==> src/rtl/mem_responder_if.sv <==
// Request/response bus between a memory controller (master) and mem_responder (slave).
interface mem_responder_if;
  logic        req;
  logic        we;
  logic [31:0] addr;
  logic [31:0] wdata;
  logic [3:0]  wstrb;
  logic [31:0] rdata;
  logic        ready;
  logic        err;
  logic        busy;

  modport master (
    output req, we, addr, wdata, wstrb,
    input  rdata, ready, err, busy
  );

  modport slave (
    input  req, we, addr, wdata, wstrb,
    output rdata, ready, err, busy
  );
endinterface

==> src/rtl/mem_responder.sv <==
// Word-addressed memory responder: accepts one request, waits LATENCY cycles,
// then answers with a one-cycle ready pulse carrying read data or an error.
module mem_responder #(
  parameter int DEPTH_WORDS = 64,
  parameter int LATENCY     = 2
) (
  input  logic           clk,
  input  logic           rst,
  mem_responder_if.slave bus
);

  localparam int          IDX_W      = $clog2(DEPTH_WORDS);
  localparam logic [31:0] ADDR_LIMIT = 32'(4 * DEPTH_WORDS);
  localparam logic [2:0]  CNT_INIT   = (LATENCY > 0) ? 3'(LATENCY - 1) : 3'd0;

  typedef enum logic [1:0] {
    IDLE,
    WAIT,
    RESP
  } state_t;

  state_t      state;
  state_t      next_state;
  logic [2:0]  cnt;
  logic [2:0]  next_cnt;

  logic        cap_we;
  logic [31:0] cap_addr;
  logic [31:0] cap_wdata;
  logic [3:0]  cap_wstrb;

  logic             cap_bad;
  logic [IDX_W-1:0] idx;
  logic             in_resp;
  logic             commit;

  logic [31:0] mem [DEPTH_WORDS];

  always_ff @(posedge clk or negedge rst) begin
    if (!rst) begin
      state <= IDLE;
      cnt   <= '0;
    end else begin
      state <= next_state;
      cnt   <= next_cnt;
    end
  end

  // The request is latched once on accept so later bus activity cannot disturb it.
  always_ff @(posedge clk or negedge rst) begin
    if (!rst) begin
      cap_we    <= 1'b0;
      cap_addr  <= '0;
      cap_wdata <= '0;
      cap_wstrb <= '0;
    end else if (state == IDLE && bus.req) begin
      cap_we    <= bus.we;
      cap_addr  <= bus.addr;
      cap_wdata <= bus.wdata;
      cap_wstrb <= bus.wstrb;
    end
  end

  always_comb begin
    next_state = state;
    next_cnt   = cnt;
    case (state)
      IDLE: begin
        if (bus.req) begin
          next_cnt   = CNT_INIT;
          next_state = (LATENCY > 0) ? WAIT : RESP;
        end
      end
      WAIT: begin
        if (cnt == 3'd0) begin
          next_state = RESP;
        end else begin
          next_cnt = cnt - 3'd1;
        end
      end
      RESP: begin
        next_state = IDLE;
      end
      default: begin
        next_state = IDLE;
      end
    endcase
  end

  always_comb begin
    cap_bad = (cap_addr[1:0] != 2'b00) || (cap_addr >= ADDR_LIMIT);
    idx     = cap_addr[IDX_W+1:2];
    in_resp = (state == RESP);
    commit  = in_resp && cap_we && !cap_bad;
  end

  // Response outputs are decoded from state so that reset clears them immediately.
  always_comb begin
    bus.ready = in_resp;
    bus.busy  = (state != IDLE);
    bus.err   = in_resp && cap_bad;
    bus.rdata = '0;
    if (in_resp && !cap_we && !cap_bad) begin
      bus.rdata = mem[idx];
    end
  end

  // Storage is deliberately left without reset; a reset during the response
  // cycle forces state to IDLE first, so an aborted write never lands.
  always_ff @(posedge clk) begin
    if (commit) begin
      for (int i = 0; i < 4; i++) begin
        if (cap_wstrb[i]) begin
          mem[idx][8*i +: 8] <= cap_wdata[8*i +: 8];
        end
      end
    end
  end

endmodule
==> src/flat_wrapper.sv <==
// flat-port wrapper written by rule: the top's interface ports become plain ports
module mem_responder_flat 
#(
  parameter int DEPTH_WORDS = 64,
  parameter int LATENCY     = 2
)
  (clk, rst, bus_req, bus_we, bus_addr, bus_wdata, bus_wstrb, bus_rdata, bus_ready, bus_err, bus_busy);
  mem_responder_if bus_i ();
  input  logic clk;
  input  logic rst;
  input wire logic [$bits(bus_i.req)-1:0] bus_req;
  input wire logic [$bits(bus_i.we)-1:0] bus_we;
  input wire logic [$bits(bus_i.addr)-1:0] bus_addr;
  input wire logic [$bits(bus_i.wdata)-1:0] bus_wdata;
  input wire logic [$bits(bus_i.wstrb)-1:0] bus_wstrb;
  output wire logic [$bits(bus_i.rdata)-1:0] bus_rdata;
  output wire logic [$bits(bus_i.ready)-1:0] bus_ready;
  output wire logic [$bits(bus_i.err)-1:0] bus_err;
  output wire logic [$bits(bus_i.busy)-1:0] bus_busy;
  assign bus_i.req = bus_req;
  assign bus_i.we = bus_we;
  assign bus_i.addr = bus_addr;
  assign bus_i.wdata = bus_wdata;
  assign bus_i.wstrb = bus_wstrb;
  assign bus_rdata = bus_i.rdata;
  assign bus_ready = bus_i.ready;
  assign bus_err = bus_i.err;
  assign bus_busy = bus_i.busy;
  mem_responder #(.DEPTH_WORDS(DEPTH_WORDS), .LATENCY(LATENCY)) u_core (.clk(clk), .rst(rst), .bus(bus_i));
endmodule
==> config.mk <==
export PLATFORM = ihp-sg13g2
export DESIGN_NAME = mem_responder_flat
export DESIGN_NICKNAME = d
export VERILOG_FILES = /design/src/rtl/mem_responder_if.sv /design/src/rtl/mem_responder.sv /design/src/flat_wrapper.sv
export SDC_FILE = /design/constraint.sdc
export NUM_CORES = 2
export LEC_CHECK = 0
export ABC_CLOCK_PERIOD_IN_PS = 2400
export BUFFER_PORTS_ARGS = -buffer_cell sg13g2_buf_1
export CAP_MARGIN = 20
export CORE_UTILIZATION = 56
export DETAILED_ROUTE_END_ITERATION = 8
export GPL_TIMING_DRIVEN = 0
export PLACE_DENSITY = 0.75
export SETUP_SLACK_MARGIN = 0.15
export SLEW_MARGIN = 20
export SYNTH_ARGS = -nofsm -noshare
export SYNTH_HDL_FRONTEND = slang
export SYNTH_SLANG_ARGS = --single-unit
==> constraint.sdc <==
create_clock -name clk -period 2.4 [get_ports clk]
set_clock_uncertainty 0.2 [all_clocks]
set_input_delay 0.72 -clock clk [delete_from_list [all_inputs] [get_ports clk]]
set_output_delay 0.72 -clock clk [all_outputs]
set_load 0.02 [all_outputs]
==> results.md <==
- Worst reg2reg path depth: 10
- First-pass GRT wire length: 955.8 mm
- Top cells by area, synth: dfrbpq_1 (57%), mux2_1 (25%), mux4_1 (2.8%)
- Max Slew Vio Count: 0
- Commonest cells after routing, fill and taps aside: mux2_1 (2539), dfrbpq_1 (2118), tiehi (2048), buf_1 (802), buf_16 (651)
- Core Rows: 150
- Worst-Skew Late Latency: 0.48 ns
- Power Density: 578.5 nW/um2
- Hpwl dp: 587.7 mm
- Critical path data required time: 1.48 ns
- Yosys top cell area share: 0.5674
- Hold path start: u_core.cnt[2]
- CP Cell Sequence: buf_2 > buf_4 > buf_8 > nand2b_1 > buf_2 > nor2_1 > buf_4 > buf_2 > buf_4 > a22oi_1 > a21oi_1 > a221oi_1 > a21oi_2 > buf_8
- Post-layout util: 0.7392
- Core area: 324100 um2
- CTS tree: done
- Number of vias per cell: 7.841
- YS warnings: 1
- Initial Util: 0.5653
- I/O pin total: 107
- NumNets Final: 10970
- Reg-to-Reg Start: u_core.cap_addr[5]
- Num CTS Buffers: 347
- #FFs+latches synth: 2122
- Clock Tree Root: buf_16
- Crit-path max FO: 8
- Overall routing resource usage: 0.2579
- Setup crit end kind: primary output
- Leakage: 7632 nW
- Clock sink count: 2122
- Crit path kind: reg2out
- Final hold viol count: 0
- Setup-failing EPs final: 80
- Drc violations: 0
- Pin count of the biggest net entering global routing: 17
- Share of cells above drive strength 1: 0.1612
- Synth Instances: 7474
- Worst setup margin: -1.453 ns
- Iter 0 DRT Violations: 13340
- Dominant cell type by area after synthesis: dfrbpq_1
- Worst reg2reg path endpoint: u_core.mem[34][12]
- Final Power: 138.6 mW
- Initial antenna violation count: 17
- Internal reg-to-reg setup slack: -0.16 ns
- Die ar.: 368500 um2
- TritonRoute pass-1 iters: 8
- Cell Area, Synth: 183200 um2
- Status: complete, but fails checks
- Pins over their fanout limit: 13
- DR WL/cell: 71.21 um
- Area grow syn2layout: 30.76%
- Die H: 607.0 um
- Seq/Total Area, Yosys: 0.5674
- Hold endpoint: u_core.cnt[2]
- Port Buffer Count: 106
- CP Launch Type: register
- Register clock-pin slew on the reported worst setup and hold paths: 0.03 ns
- Sum Neg Setup Slack: -44.13 ns
- Unrepaired setup endpoints after global routing: yes
- Layout Cells excl Fill: 10960
- Vias after detailed routing: 85960
- Tap Count: 0
- WL final: 780.6 mm
- VDD IR max: 0.02173 V
- CP max stage delay: 0.26 ns
- Slowest CP cell: buf_4
- Die width: 607.0 um
- Min-delay worst type: reg2reg
- GR Overflow Total: 0
- Syn avg cell area: 24.52 um2
- CP arrival: 2.93 ns
- Antenna viol nets, final: 0
- Global placement routability congestion: 0.6224
- Synth unique cells: 31
- H-tree levels: 6
- Placed instance count: 10240
- Max_cap viols: 0
- Hold depth: 2
- Worst slew pin tran: 0.8684 ns
- Relative slew slack: 0.6537
- Commonest non-fill, non-tap cell in the layout: mux2_1
- Max Clk Rate: 259.5 MHz
- Vias in the first global route: 77360
- Tcrit/Tclk final: 1.605
- Min cycle time layout: 3.853 ns
- Violated checks: max-fanout violations, negative setup slack
- CTS Buffer Depth: 4
metrics by stage:
stage,hold WS [ns],cell area (um2),setup WS (ns)
2_1_floorplan,0.06210,198300,0.1285
3_3_place_gp,0.08212,199100,-1.730
3_5_place_dp,0.09591,204000,-3.672
4_1_cts,0.06445,230300,-1.469
5_1_grt,0.06788,239500,-1.599
6_report,0.1074,239600,-1.453
synthesized netlist by cell type (all sizes together):
cell    number
inv         18
and2        48
nand3b      11
a21o        68
and4        33
a22oi      362
nand2b      41
tiehi        1
nor2       139
buf        927
a221oi     170
nor3        14
or2         12
mux4       134
nand3      181
mux2      2548
and3        18
nor2b       39
dfrbpq    2122
o21ai      181
nor4        17
nand2      190
a21oi      191
nand4        7
or3          2
how the worst max path moves through the flow:
stage	end	slack (ns)	startpoint	cells past startpoint
final	bus_rdata[30]	-1.45	u_core.cap_addr[4]	14
after detailed placement	bus_rdata[29]	-3.67	u_core.cap_addr[2]	15
after global placement	bus_rdata[22]	-1.73	u_core.cap_addr[2]	10
after floorplan	bus_rdata[26]	0.13	u_core.cap_addr[2]	10
after CTS	bus_rdata[22]	-1.47	u_core.cap_addr[4]	16
after global routing	bus_rdata[22]	-1.60	u_core.cap_addr[4]	16
sequential cells by signal, indices dropped and copies added, names as in the netlist:
name / flops
u_core.cap_addr: 32
u_core.cap_wdata: 32
u_core.cap_we: 1
u_core.cap_wstrb: 4
u_core.cnt: 3
u_core.mem: 2048
u_core.state: 2
critical path: cells and delay by family (launching register included):
kind	cells	cell delay, ns
AO/OA/AOI/OAI	4	0.69
AND/OR/NAND/NOR	2	0.21
buffers and inverters	8	1.34
flip-flops	1	0.17
layer usage:
metal	routed length, um	global-route usage	up-vias
Metal5	47060	0.04266	-
Metal2	263300	0.4723	40530
Metal4	149600	0.1254	2263
Metal3	320600	0.4034	9182
Metal1	-	-	33990
power by group:
group	switching, mW	total [mW]	internal [mW]
registers	0.164	48.9	48.8
logic	36.3	54.9	18.6
clock network	11.9	34.8	22.9
area by class of cell:
cell class	count	area [um2]
Tie cell	2048	14860
Antenna cell	35	190.5
Multi-Input combinational cell	4406	69560
Inverter	18	97.98
Timing Repair Buffer	1028	18070
Fill cell	11910	84550
Clock buffer	378	17150
Buffer	927	15700
Sequential cell	2122	104000
cell families after synthesis:
kind of cell           Yosys count  share of synthesized area
AOI/OAI and AO/OA              972                    0.05803
buffers and inverters          945                    0.05754
DFF                           2122                     0.5674
muxes                         2682                     0.2802
other                            1                 0.00003961
and+or+nand+nor                752                    0.03684
what timing repair did:
action	CTS	global route
pin swaps	122	184
hold endpoints to repair	0	0
hold buffers	0	0
setup buffers	82	226
endpoints found under the setup margin	2024	1997
gates resized for setup	1173	735
(Power assumes the default switching activity.)
